`config.mk`:
```
export PLATFORM = ihp-sg13g2
export DESIGN_NAME = reg_write_queue
export DESIGN_NICKNAME = d
export VERILOG_FILES = /design/src/rtl/reg_write_queue.sv
export SDC_FILE = /design/constraint.sdc
export NUM_CORES = 1
export LEC_CHECK = 0
export ABC_AREA = 1
export BUFFER_PORTS_ARGS = -buffer_cell sg13g2_buf_2
export CELL_PAD_IN_SITES_DETAIL_PLACEMENT = 0
export CELL_PAD_IN_SITES_GLOBAL_PLACEMENT = 1
export CORE_MARGIN = 20
export CORE_UTILIZATION = 25
export CTS_BUF_LIST = sg13g2_buf_4
export DETAILED_ROUTE_END_ITERATION = 16
export PLACE_DENSITY_LB_ADDON = 0.1
export SETUP_SLACK_MARGIN = 0.5
export SYNTH_ARGS = -nofsm -noshare
export SYNTH_HDL_FRONTEND = slang
export SYNTH_SLANG_ARGS = --single-unit
```
`constraint.sdc`:
```
create_clock -name CLK -period 2.2 [get_ports CLK]
set_input_delay 0.11 -clock CLK [delete_from_list [all_inputs] [get_ports CLK]]
set_output_delay 0.11 -clock CLK [all_outputs]
set_load 0.01 [all_outputs]
```
`src/rtl/reg_write_queue.sv`:
```
// Posted register-file write queue: buffers write requests in a circular FIFO,
// drains one per cycle when the register file is not stalled, and forwards pending data.
module reg_write_queue #(
  parameter int unsigned DEPTH = 4
) (
  input  logic                       CLK,
  input  logic                       reset,
  input  logic                       in_valid,
  input  logic [4:0]                 in_reg,
  input  logic [31:0]                in_data,
  output logic                       in_ready,
  input  logic                       rf_stall,
  output logic                       rf_RegWrite,
  output logic [4:0]                 rf_WriteReg,
  output logic [31:0]                rf_WriteData,
  input  logic [4:0]                 ReadReg1,
  input  logic [4:0]                 ReadReg2,
  output logic                       fwd_hit1,
  output logic                       fwd_hit2,
  output logic [31:0]                fwd_data1,
  output logic [31:0]                fwd_data2,
  output logic [$clog2(DEPTH):0]     count,
  output logic                       full,
  output logic                       empty
);

  localparam int unsigned PW = $clog2(DEPTH);
  localparam int unsigned CW = PW + 1;
  localparam int unsigned RW = 5;
  localparam int unsigned DW = 32;

  logic [RW-1:0] reg_mem  [DEPTH];
  logic [DW-1:0] data_mem [DEPTH];
  logic [PW-1:0] head_q;
  logic [PW-1:0] tail_q;
  logic [CW-1:0] count_q;

  logic push;
  logic pop;

  assign full  = (count_q == CW'(DEPTH));
  assign empty = (count_q == CW'(0));
  assign count = count_q;

  // Handshake: a pop frees a slot in the same cycle, so a full queue still accepts.
  assign rf_RegWrite = !empty && !rf_stall && !reset;
  assign pop         = rf_RegWrite;
  assign in_ready    = !reset && (!full || pop);
  assign push        = in_valid && in_ready;

  assign rf_WriteReg  = (empty || reset) ? RW'(0) : reg_mem[head_q];
  assign rf_WriteData = (empty || reset) ? DW'(0) : data_mem[head_q];

  // Pointer and occupancy state.
  always_ff @(posedge CLK) begin
    if (reset) begin
      head_q  <= PW'(0);
      tail_q  <= PW'(0);
      count_q <= CW'(0);
    end else begin
      if (push) tail_q <= tail_q + PW'(1);
      if (pop)  head_q <= head_q + PW'(1);
      case ({push, pop})
        2'b10:   count_q <= count_q + CW'(1);
        2'b01:   count_q <= count_q - CW'(1);
        default: count_q <= count_q;
      endcase
    end
  end

  // Entry storage is not cleared on reset; occupancy alone defines validity.
  always_ff @(posedge CLK) begin
    if (push) begin
      reg_mem[tail_q]  <= in_reg;
      data_mem[tail_q] <= in_data;
    end
  end

  // Forwarding: scan oldest to youngest so the last match wins.
  always_comb begin
    fwd_hit1  = 1'b0;
    fwd_hit2  = 1'b0;
    fwd_data1 = DW'(0);
    fwd_data2 = DW'(0);
    if (!reset) begin
      for (int i = 0; i < int'(DEPTH); i++) begin
        if (CW'(i) < count_q) begin
          if (reg_mem[PW'(head_q + PW'(i))] == ReadReg1) begin
            fwd_hit1  = 1'b1;
            fwd_data1 = data_mem[PW'(head_q + PW'(i))];
          end
          if (reg_mem[PW'(head_q + PW'(i))] == ReadReg2) begin
            fwd_hit2  = 1'b1;
            fwd_data2 = data_mem[PW'(head_q + PW'(i))];
          end
        end
      end
    end
  end

endmodule

```
Word-level counts from Yosys, hierarchy flattened
Memory sizes are Yosys's and may differ from the RTL's. A register that Yosys moved wholly into a read port is not among the register bits.
Index checks and enable logic that the tools add are counted.

word-level totals
  register bits after elaboration = 7
  bits in writable memories = 148
  bits of input ports = 51
  output and inout bits = 110
  memories kept = 2

memory list
  name      words  width  rd ports  clocked after memory_dff  wr ports  line  RTL
  data_mem  4      32     4         1                         1         33    logic [DW-1:0] data_mem [DEPTH];
  reg_mem   4      5      4         1                         1         32    logic [RW-1:0] reg_mem [DEPTH];

operators by class
  add/sub/neg operators = 6
  magnitude comparators = 4
  eq/ne operators = 11
  mux-type cells = 45
  reductions and logical operators = 12

operator list
  cell                   count
  $mux W32               19
  $eq A5 B5 Y1           8
  $mux W1                20
  $mux W2                4
  $lt A1 B3 Y1 const A   2
  $lt A2 B3 Y1 const A   2
  $pmux W3 S2            1
  $mux W5                1
  $add A2 B1 Y2 const B  2
  $add A2 B2 Y2 const B  2
  $logic_and A1 B1 Y1    4
  $logic_not A1 Y1       4
  $add A3 B1 Y3 const B  1
  $eq A3 B3 Y1 const B   1
  $logic_not A3 Y1       1
  $sub A3 B1 Y3 const B  1
  $eq A2 B1 Y1 const B   1
  $eq A2 B2 Y1 const B   1
  $logic_or A1 B1 Y1     2
  $reduce_bool A2 Y1     1

Logic depth before layout (Yosys ltp)
Gate-level depths: netlist of the first run.

  depth in word-level cells = 10
  gate-level depth with buffers = 21
  depth with buffers taken out = 17

Least setup slack after synthesis of the first run
Ideal clock, no wire load.

  path type = register to output
  from = reg head_q[0]
  to = out fwd_data1[19]
  arrival time = 1416 ps
  required time = 2090 ps
  setup slack = 674 ps
  stages on the path, launching flop included = 19
  cell sequence = dfrbpq_1 -> buf_16 -> xnor2_1 -> buf_8 -> buf_16 -> nand2_2 -> nand2_2 -> xnor2_1 -> nor2_1 -> buf_8 -> nand2_2 -> buf_8 -> inv_16 -> buf_16 -> nor2_2 -> nor2_1 -> nor2b_2 -> nor2b_2 -> nor2_1

between the ends
  cells in the longest elaborated chain, start to end = 10
  elaborated cells between the ends (all ways) = 15
  those cells by class = 3 x add/sub; 3 x eq/ne; 7 x mux; 2 x memory

RTL lines
  item                      line    RTL
  start: declaration        34      logic [PW-1:0] head_q;
  start signal: assignment  62      if (pop) head_q <= head_q + PW'(1);
  $add A2 B1 Y2             88, 90
  $mem_v2 Z4 W5             -
  $eq A5 B5 Y1              88      if (reg_mem[PW'(head_q + PW'(i))] == ReadReg1) begin
  $mux W32                  88
  $mux W32                  87      if (CW'(i) < count_q) begin
  $mux W32                  88
  $mux W32                  87
  $mux W32                  88
  $mux W32 (*)              87
  $mux W32 (*)              85      if (!reset) begin
  end: declaration          20      output logic [31:0] fwd_data1,

Mark *: on every way between the ends. The rest lies on a longest branch, timed or not.

Worst setup path in the final report of the first run
  from = reg head_q[0]
  to = out fwd_data1[3]

The elaborated chain is that of the path after synthesis.

==> results of run 1 <==
[cell type report]
type / count / share of cell area [%]
Multi-Input combinational cell: 1695 / 45.0
Timing Repair Buffer: 610 / 24.2
Sequential cell: 157 / 21.8
Inverter: 218 / 3.74
Tie cell: 157 / 3.22
Clock buffer: 49 / 2.01
Clock inverter: 3 / 0.0462
Antenna cell: 1 / 0.0154
[state kept, by name, indices dropped and copies added, names as in the netlist, named ones only]
signal and count:
tail_q 2, head_q 2, reg_mem 20, count 3, data_mem 128
[synthesized netlist by cell type]
cell / instances
nand2_1: 515
o21ai_1: 360
a21oi_1: 232
nor2_1: 208
inv_1: 205
dfrbpq_1: 157
nand3_1: 95
nand2_2: 75
buf_2: 56
a21o_1: 50
buf_1: 42
nand2b_1: 40
buf_8: 38
a21oi_2: 36
buf_4: 35
xnor2_1: 31
nor2b_1: 18
buf_16: 11
nor3_1: 10
a22oi_1: 7
nor2_2: 6
inv_2: 5
mux2_1: 4
nor2b_2: 4
inv_4: 3
inv_8: 3
inv_16: 2
nand3b_1: 1
nor3_2: 1
nor4_2: 1
tiehi: 1
xor2_1: 1
[where the power goes]
group          switching [mW]  internal (mW)
logic                    2.94           2.10
clock network           0.768          0.819
registers               0.439           4.55
[stage by stage]
step	hold slack, ns	instance area [um2]	TNS, ns	worst slack (ns)	power (mW)
after floorplan	0.209	27700	0	0.674	7.50
after detailed placement	0.283	28700	0	0.0722	8.85
after global routing	0.131	35400	-14.85	-0.274	12.4
after global placement	0.278	28700	0	0.0862	8.84
final	0.157	35400	-0.911	-0.0841	11.6
after CTS	0.139	32900	-2.79	-0.0699	11.1
[worst max-delay path, cell delays in order, from the launching register on]
cell,delay [ns]
dfrbpq_2,0.22
buf_8,0.10
buf_16,0.08
buf_16,0.07
nand2_2,0.03
nand2_2,0.08
buf_2,0.09
nand2_2,0.03
nand2_2,0.07
xnor2_1,0.12
nor3_2,0.11
nand2_2,0.12
buf_1,0.10
buf_1,0.06
buf_1,0.07
buf_1,0.07
o21ai_1,0.11
a21oi_2,0.06
buf_2,0.10
[logic make-up after synthesis]
logic type	after synthesis	share of synthesized area [%]
and+or+nand+nor	974	29.0
AOI/OAI and AO/OA	685	24.9
muxes	4	0.273
DFF	157	28.9
xor gates and xnor gates	32	1.75
other	1	0.0273
buffers and inverters	400	15.1
[routing by layer]
metal / track usage, % / vias to the layer above / share of wire (%)
Metal4: 0.00316 / 0 / 0.94
Metal2: 14.8 / 7154 / 40
Metal5: 0 / - / 0
Metal1: - / 8522 / -
Metal3: 18.1 / 175 / 59
[worst max-delay path by stage]
stage	from	endpoint	cells past startpoint
3_5_place_dp	head_q[1]$_SDFFE_PP0P_	fwd_data2[6]	14
3_3_place_gp	head_q[1]$_SDFFE_PP0P_	fwd_data2[6]	14
2_1_floorplan	head_q[0]$_SDFFE_PP0P_	fwd_data1[19]	18
4_1_cts	head_q[0]$_SDFFE_PP0P_	fwd_data1[3]	18
5_1_grt	head_q[0]$_SDFFE_PP0P_	fwd_data1[4]	20
6_report	head_q[0]$_SDFFE_PP0P_	fwd_data1[3]	18
[layout by cell type (no fill, tap or decap), types with 144 or more instances in the layout]
cell type  netlist  final
a21oi_1        232    169
buf_1           42    186
buf_2           56    244
dfrbpq_1       157    151
inv_1          205    203
nand2_1        515    399
nand2_2         75    191
nor2_1         208    144
o21ai_1        360    360
tiehi            1    157
[repair_timing]
item,CTS,global route
hold buffers,40,0
pin swaps,90,85
hold endpoints to repair,150,0
resized for setup,372,269
endpoints found under the setup margin,122,215
setup buffers,75,57
==> out/metrics.yaml, run 1 <==
yosys:
  yosys.area.top_type: "dfrbpq_1"
  synth_top_cell_area_share_pct: 28.9
  synth_area_um2: 26600
  seq_area_frac_synth_pct: 28.9
  ys_ff_latch: 157
  synth.distinct_cells: 32
  avgSynthCellArea_um2: 11.8
  yosys_warnings: 1
  netlist_instances: 2253
  synthTopCellsByArea: "dfrbpq_1 29%, nand2_1 14%, o21ai_1 12%"
placed_design:
  io_buffers: 160
  hpwl_mm: 72.6
  dp_cells: 2665
  gp_congestion: 0.479
finish:
  drive_above_1_share_pct: 28.9
  multi_input_area_um2: 15900
  final_nets: 2939
  fill_cells: 7260
  final_util_pct: 33.8
  finalNonFillerCells: 2890
  synthToLayoutAreaGrowth_pct: 33.1
  ff_latch_area_um2: 7700
status:
  status: "finished, violations left"
  violations: "max-fanout violations, negative setup slack"
floorplan:
  n_tap_cell: 0
  rows: 85
  die_w_um: 366
  core_area_um2: 105000
  start_util_pct: 25.4
  die_h_um: 366
  pin_count: 161
  die-area_um2: 134000
critical_path:
  worstPathRequired_ns: 2.09
  r2r_start: "count[2]$_SDFFE_PP0P_"
  reg2reg_depth: 11
  worst-r2r-setup-slack_ns: 0.68
  crit_arrival_ns: 2.17
  crit_path_start_kind: "flip-flop"
  critical_path_class: "reg2out"
  worstPathMaxFanout: 8
  endpoint_kind: "primary output"
  r2r_end: "reg_mem[2][0]$_DFFE_PP_"
routing:
  ant_nets: 0
  wl_metal4_um: 819
  drc_errors: 0
  avgRoutedWirePerCell_um: 30.0
  drtIter0Drc: 700
  dr_total_vias: 15900
  wl_metal3_mm: 51.4
  vias_per_cell: 5.48
  drt-pass1-iter-count: 4
  metal2Wirelength_mm: 34.6
  wl_mm: 86.8
timing:
  setup_viol: 53
  drv_slew: 0
  hold_viol: 0
  drv_fanout: 1
  rsz0062_at_grt: "true"
  tightestPinTransition_ns: 0.400
  layout_worst_path_cycle_share_pct: 104
  relSlewSlack_pct: 84.1
  max_freq_mhz: 438
  min_period_ns: 2.28
  finClkSkew_ns: 0.0251
  worst_slack_ns: -0.0841
grt:
  grt_pass1_wl_mm: 124
  antenna_found_initial: 0
  grt_pass1_vias: 16800
  overflow: 0
  grt_max_degree: 17
  grt_usage_pct: 8.34
clocking:
  clock_latency_ns: 0.46
  clock-root-buffer: "buf_4"
  cts_buffers: 49
  cts_tree: "done"
  h-tree-depth: 5
  cts_sinks: 157
  cts_max_path_buffers: 3
  clk_pin_slew_ns: 0.06
flow_run:
  max_cap_viol_count: 0
pwr:
  irDropWorstVdd_v: 0.00636
  powerDensity_nw_per_um2: 329
  p_leak_nw: 4510
min_path:
  hp-start: "reset"
  hp-class: "in2reg"
  min_path_cells: 7
  min_to: "tail_q[0]$_SDFFE_PP0P_"
(Power assumes the default switching activity.)
==> inputs of run 2 (changes only) <==
--- a/config.mk
+++ b/config.mk
@@ -9,6 +9,7 @@
 export BUFFER_PORTS_ARGS = -buffer_cell sg13g2_buf_2
 export CELL_PAD_IN_SITES_DETAIL_PLACEMENT = 0
 export CELL_PAD_IN_SITES_GLOBAL_PLACEMENT = 1
+export CORE_ASPECT_RATIO = 0.6
 export CORE_MARGIN = 20
 export CORE_UTILIZATION = 25
 export CTS_BUF_LIST = sg13g2_buf_4
==> constraint.sdc (replaced) <==
create_clock -name CLK -period 2.9 [get_ports CLK]
set_input_delay 0.145 -clock CLK [delete_from_list [all_inputs] [get_ports CLK]]
set_output_delay 0.145 -clock CLK [all_outputs]
set_load 0.01 [all_outputs]
==> out/metrics.yaml, run 2 (same netlist as run 1, synthesis figures left out) <==
pwr:
  seqPwrFrac_pct: 43.9  # +1.0 points
  clkPwrFrac_pct: 14.5  # +0.8 points
  irDropWorstVdd_v: 0.00589  # -7.4%
  p_leak_nw: 4620  # +2.4%
  intPower_mw: 5.35  # -28%
  combinationalPowerShare_pct: 41.7  # -1.7 points
  power_mw: 8.64  # -26%
  swShare_pct: 38.1  # +2.4 points
  power.net_switching_mw: 3.29  # -21%
  powerDensity_nw_per_um2: 262  # -20%
finish:
  layout_commonest_cell: "nand2_1"
  multi_input_area_um2: 15500  # -2.6%
  drive_above_1_share_pct: 24.5  # -4.4 points
  final_nets: 2886  # -1.8%
  final_cell_mix: "408 x nand2_1, 360 x o21ai_1, 234 x buf_2, 204 x inv_1, 201 x nor2_1"
  synthToLayoutAreaGrowth_pct: 23.9
  regMostFlops: "data_mem"
  diodes: 0  # -1
  largest_reg_flops: 128  # unchanged
  ff_latch_area_um2: 7700  # about the same
  fill_cells: 7420  # +2.2%
timing:
  drv_fanout: 1  # unchanged
  finClkSkew_ns: 0.0279  # +0.00280 ns
  setup_tns_ns: 0  # +0.911 ns
  max_freq_mhz: 422
  relSlewSlack_pct: 81.3  # -2.8 points
  hold_viol: 0  # unchanged
  rsz0062_at_grt: "true"
  layout_worst_path_cycle_share_pct: 81.7
  tightestPinTransition_ns: 0.469  # +0.0690 ns
  drv_slew: 0  # unchanged
  setup_viol: 0  # -100%
  min_period_ns: 2.37
routing:
  dr_total_vias: 15700  # -1.0%
  wl_mm: 94.9  # +9.4%
  metal2Wirelength_mm: 32.7  # -5.5%
  drc_errors: 0  # unchanged
  drtIter0Drc: 654  # -6.6%
  vias_per_cell: 5.53  # +0.84%
  ant_nets: 0  # unchanged
  wl_metal4_mm: 1.18  # +44%
  avgRoutedWirePerCell_um: 33.5  # +11%
  wl_metal3_mm: 61.0  # +19%
  drt-pass1-iter-count: 4  # unchanged
grt:
  grt_usage_pct: 8.85  # +0.51 points
  grt_pass1_vias: 16600  # -1.4%
  overflow: 0  # unchanged
  antenna_found_initial: 1  # +1
  top_usage_layer: "Metal3"
  grt_pass1_wl_mm: 130  # +4.9%
  grt_max_degree: 17  # unchanged
  use_metal4_pct: 0.0969  # +0.094 points
  grt_util_metal3_pct: 21.1  # +3.0 points
  use_metal2_pct: 13.1  # -1.7 points
critical_path:
  endpoint_kind: "primary output"
  worstPathRequired_ns: 2.76  # +0.67 ns
  crit_arrival_ns: 2.23  # +0.06 ns
  path_buf_inv: 8  # -1
  cp_slowest_cell: "dfrbpq_2"
  cp.depth: 19  # +1
  worst_path_largest_cell_delay_ns: 0.25  # +0.03 ns
  path_cells: "buf_2, xor2_1, buf_4, buf_8, nand2_2, nand2_2, xnor2_1, nand2_2, nor2_2, nand2_2, buf_8, buf_16, buf_1, buf_8, nand3_1, nand2_1, nand2_1, a21oi_2, buf_2"
  worst-r2r-setup-slack_ns: 0.91  # +0.23 ns
  crit_path_start_kind: "flip-flop"
  critical_path_class: "reg2out"
  reg2reg_depth: 12  # +1
  worstPathMaxFanout: 7  # -1
  cp_common_cell: "nand2_2"
  cp_top_family: "buffers and inverters"
clocking:
  clock-root-buffer: "buf_4"
  clock_latency_ns: 0.44  # -0.02 ns
  h-tree-depth: 5  # unchanged
  cts_max_path_buffers: 3  # unchanged
  clk_pin_slew_ns: 0.06  # about the same
  cts_sinks: 157  # unchanged
  cts_buffers: 49  # unchanged
  cts_tree: "done"
floorplan:
  die_w_um: 461  # +26%
  start_util_pct: 25.3  # -0.082 points
  rows: 66  # -22%
  die-area_um2: 135000  # +0.64%
  core_area_um2: 105000  # +0.32%
  n_tap_cell: 0  # unchanged
  pin_count: 161  # unchanged
  die_h_um: 293  # -20%
status:
  status: "finished, violations left"
  violations: "max-fanout violations"
placed_design:
  io_buffers: 160  # unchanged
  hpwl_mm: 81.2  # +12%
  gp_congestion: 0.514  # +7.1%
flow_run:
  max_cap_viol_count: 0  # unchanged
min_path:
  hp-class: "in2reg"
  min_path_cells: 5  # -2
-- run 2: area by class of cell --
class | count | share of cell area [%]
Multi-Input combinational cell | 1695 | 47.0
Timing Repair Buffer | 557 | 19.9
Clock inverter | 3 | 0.0496
Sequential cell | 157 | 23.4
Clock buffer | 49 | 2.16
Tie cell | 157 | 3.46
Inverter | 218 | 4.00
-- run 2: metal layers --
metal / up-vias / share of wire [%]
Metal2: 7130 / 34
Metal1: 8378 / -
Metal5: - / 0.028
Metal4: 4 / 1.2
Metal3: 174 / 64
-- run 2: final timing paths --
| path | endpoint | from |
|---|---|---|
| setup / recovery | fwd_data1[23] | head_q[0]$_SDFFE_PP0P_ |
| hold / removal | count[1]$_SDFFE_PP0P_ | in_valid |
| setup reg to reg | reg_mem[3][4]$_DFFE_PP_ | count[2]$_SDFFE_PP0P_ |
| hold reg to reg | data_mem[0][20]$_DFFE_PP_ | data_mem[0][20]$_DFFE_PP_ |
-- run 2: worst min-delay path, stage by stage --
cell	delay (ns)
buf_2	0.06
nand2_2	0.12
o21ai_1	0.09
o21ai_1	0.04
a21oi_1	0.06
-- run 2: metrics by stage --
stage          util (%)  cell area [um2]  setup slack, ns  std cells  hold slack (ns)
3_5_place_dp       27.0            28300            0.389       2642            0.282
6_report           31.4            32900            0.530       2836            0.116
2_1_floorplan         -            27700             1.34       2409            0.244
3_3_place_gp       27.0            28300            0.385       2642            0.279
5_1_grt            31.4            32900            0.363       2836           0.0602
4_1_cts            29.1            30600            0.483       2774           0.0771
-- run 2: power groups by stage --
| stage | Sequential, mW | Combinational (mW) | Clock [mW] |
|---|---|---|---|
| after floorplan | 3.63 | 2.07 | 0 |
| after global placement | 3.84 | 3.04 | 0 |
| after detailed placement | 3.84 | 3.04 | 0 |
| after CTS | 3.80 | 3.26 | 1.27 |
| after global routing | 3.85 | 3.97 | 1.37 |
| final | 3.79 | 3.60 | 1.25 |
-- run 2: repair_timing --
item                                   4_1_cts  5_1_grt
endpoints found under the hold margin      147        0
hold buffers                                37        0
pin swaps                                   31      114
resized for setup                          129      309
setup endpoints to repair                   81       76
setup buffers                               43       62
==> inputs of run 3 (changes only) <==
--- a/config.mk
+++ b/config.mk
@@ -5,7 +5,7 @@
 export SDC_FILE = /design/constraint.sdc
 export NUM_CORES = 1
 export LEC_CHECK = 0
-export ABC_AREA = 1
+export ABC_AREA = 0
 export BUFFER_PORTS_ARGS = -buffer_cell sg13g2_buf_2
 export CELL_PAD_IN_SITES_DETAIL_PLACEMENT = 0
 export CELL_PAD_IN_SITES_GLOBAL_PLACEMENT = 1
==> constraint.sdc (replaced) <==
create_clock -name CLK -period 2.3 [get_ports CLK]
set_input_delay 0.115 -clock CLK [delete_from_list [all_inputs] [get_ports CLK]]
set_output_delay 0.115 -clock CLK [all_outputs]
set_load 0.01 [all_outputs]
==> out/metrics.yaml, run 3 <==
timing:
  setup_tns_ns: -4.86  # -4.86 ns
  tightestPinTransition_ns: 0.283  # -0.185 ns
  layout_worst_path_cycle_share_pct: 106
  hold_viol: 0  # unchanged
  rsz0062_at_grt: "true"
  worst_slack_ns: -0.143  # -0.672 ns
  drv_fanout: 1  # unchanged
  drv_slew: 0  # unchanged
  setup_viol: 63  # +63
  relSlewSlack_pct: 88.7  # +7.4 points
  max_freq_mhz: 409
  finClkSkew_ns: 0.0255  # -0.00242 ns
  min_period_ns: 2.44
  hold_slack_ns: 0.0458  # -0.0702 ns
finish:
  regMostFlops: "data_mem"
  synthToLayoutAreaGrowth_pct: 24.2
  drive_above_1_share_pct: 25.5  # +0.96 points
  final_cell_mix: "205 x buf_2, 187 x mux2_1, 157 x tiehi, 153 x dfrbpq_1, 128 x mux4_1"
  largest_reg_flops: 128  # unchanged
  layout_commonest_cell: "buf_2"
  final_nets: 1699  # -41%
  multi_input_area_um2: 13500  # -13%
  ff_latch_area_um2: 7700  # unchanged
  diodes: 0  # unchanged
  fill_cells: 5957  # -20%
grt:
  grt_pass1_vias: 11400  # -31%
  grt_max_degree: 17  # unchanged
  grt_pass1_wl_mm: 95.6  # -26%
  antenna_found_initial: 0  # -1
  overflow: 0  # unchanged
  grt_usage_pct: 7.15  # -1.7 points
yosys:
  synthTopCellsByArea: "dfrbpq_1 33%, mux4_1 21%, mux2_1 15%"
  yosysMostFrequentCell: "mux2_1"
  netlist_instances: 1217  # -46%
  synth.distinct_cells: 30  # -6.3%
  seq_area_frac_synth_pct: 33.0  # +4.0 points
  synth_area_um2: 23300  # -12%
  yosys_warnings: 1  # unchanged
  avgSynthCellArea_um2: 19.2  # +62%
  yosys.area.top_type: "dfrbpq_1"
  synth-main-ff-cell: "dfrbpq_1"
  synth_top_cell_area_share_pct: 33.0  # +4.0 points
  ys_ff_latch: 157  # unchanged
  synth_common_cells: "187 x mux2_1, 157 x dfrbpq_1, 143 x buf_1"
clocking:
  clock-root-buffer: "buf_4"
  clock_latency_ns: 0.44  # about the same
  clk_pin_slew_ns: 0.06  # about the same
  cts_buffers: 49  # unchanged
  h-tree-depth: 5  # unchanged
  cts_sinks: 157  # unchanged
  cts_max_path_buffers: 3  # unchanged
  cts_tree: "done"
critical_path:
  crit_path_start_kind: "flip-flop"
  crit_arrival_ns: 2.33  # +0.10 ns
  worst_path_largest_cell_delay_ns: 0.31  # +0.06 ns
  critPathCapture: "fwd_data1[19]"
  r2r_end: "data_mem[0][21]$_DFFE_PP_"
  path_cells: "mux4_1, xnor2_1, and2_1, a221oi_1, buf_4, buf_8, a221oi_1, o21ai_1, nor2b_1, buf_2"
  endpoint_kind: "primary output"
  worstSetupStartpoint: "head_q[1]$_SDFFE_PP0P_"
  r2r_start: "count[0]$_SDFFE_PP0P_"
  critical_path_class: "reg2out"
  cp_slowest_cell: "mux4_1"
  cp_top_family: "compound AO/OA/AOI/OAI gates"
  path_buf_inv: 3  # -5
  worst-r2r-setup-slack_ns: 0.65  # -0.26 ns
  cp.depth: 10  # -9
  worstPathRequired_ns: 2.18  # -0.58 ns
  cp_common_cell: "a221oi_1"
  worstPathMaxFanout: 7  # unchanged
  reg2reg_depth: 9  # -3
routing:
  drt-pass1-iter-count: 4  # unchanged
  drtIter0Drc: 432  # -34%
  wl_mm: 67.2  # -29%
  vias_per_cell: 6.37  # +15%
  drc_errors: 0  # unchanged
  ant_nets: 0  # unchanged
  avgRoutedWirePerCell_um: 40.7  # +22%
  dr_total_vias: 10500  # -33%
floorplan:
  core_area_um2: 90800  # -13%
  start_util_pct: 25.7  # +0.36 points
  n_tap_cell: 0  # unchanged
  die_h_um: 277  # -5.5%
  rows: 61  # -7.6%
  pin_count: 161  # unchanged
  die_w_um: 434  # -5.8%
  die-area_um2: 120000  # -11%
placed_design:
  hpwl_mm: 53.8  # -34%
  io_buffers: 160  # unchanged
  gp_congestion: 0.474  # -7.8%
status:
  violations: "max-fanout violations, negative setup slack"
  status: "finished, violations left"
pwr:
  powerDensity_nw_per_um2: 297  # +13%
  irDropWorstVdd_v: 0.00445  # -24%
  power_mw: 8.60  # -0.51%
  p_leak_nw: 4050  # -12%
min_path:
  hp-class: "in2reg"
flow_run:
  max_cap_viol_count: 0  # unchanged
[run 3: cell count changes after synthesis, moves of 40 or more]
cell | previous run | this run
inv_1 | 205 | 6
nor2_1 | 208 | 37
nand2_2 | 75 | 0
nand3_1 | 95 | 4
a21o_1 | 50 | 1
a21oi_1 | 232 | 13
buf_1 | 42 | 143
nand2_1 | 515 | 65
mux4_1 | 0 | 128
nand2b_1 | 40 | 0
o21ai_1 | 360 | 110
mux2_1 | 4 | 187
a221oi_1 | 0 | 67
and2_1 | 0 | 66
[run 3: cell families (layout without fill, tap and decap cells)]
logic type	count (synthesis)	count (layout)	synth area share, %
xor+xnor	43	43	2.68
mux	315	315	35.5
flops	157	157	33.0
other cells	1	157	0.0311
buf+inv	245	521	9.99
simple gates	264	264	9.77
compound gates	192	192	9.07
[run 3: metal layers]
metal,wire [um],global-route usage (%),up-vias
Metal1,-,-,5374
Metal2,33900,16.0,4976
Metal3,32300,12.8,149
Metal4,950,0.123,0
Metal5,0,0,-
[run 3: worst min-delay path by stage]
stage | startpoint | slack (ns) | depth (start not counted) | end
after floorplan | in_data[10] | 0.24 | 1 | data_mem[1][10]$_DFFE_PP_
after global placement | data_mem[2][28]$_DFFE_PP_ | 0.34 | 1 | data_mem[2][28]$_DFFE_PP_
after detailed placement | in_data[29] | 0.34 | 2 | data_mem[1][29]$_DFFE_PP_
after CTS | reset | 0.0009 | 3 | tail_q[0]$_SDFFE_PP0P_
after global routing | reset | 0.004 | 3 | count[1]$_SDFFE_PP0P_
final | reset | 0.05 | 3 | count[1]$_SDFFE_PP0P_
[run 3: where the power goes]
part | total (mW) | internal, mW | switching, mW
sequential | 4.94 | 4.46 | 0.483
clock | 1.59 | 0.785 | 0.806
combinational | 2.06 | 1.23 | 0.830
[run 3: metrics by stage]
stage               util, %  cell area (um2)  worst slack (ns)  cells
detailed placement     28.6            25900            0.0907   1500
global placement       28.6            25900             0.113   1500
floorplan                 -            24400             0.714   1373
global route           31.9            29000            -0.380   1649
finish                 31.9            29000            -0.143   1649
CTS                    31.0            28100            -0.178   1621
[run 3: timing repair]
action,4_1_cts,5_1_grt
gates resized for setup,105,81
hold buffers,39,1
setup buffers,30,27
endpoints found under the hold margin,152,2
cloned,0,0
pin swaps,83,79
setup endpoints to repair,123,173
[run 3: tightest hold or removal path: stages]
cell,delay [ns]
buf_2,0.11
buf_2,0.14
nor3_1,0.06
[run 3: final cells by class]
cell class | instances | area share (%)
multi-input cells | 814 | 46.6
flip-flops and latches | 157 | 26.6
repair buffers | 463 | 20.2
tie cells | 157 | 3.94
clock buffers | 49 | 2.46
inverters | 6 | 0.132
clock inverters | 3 | 0.0564
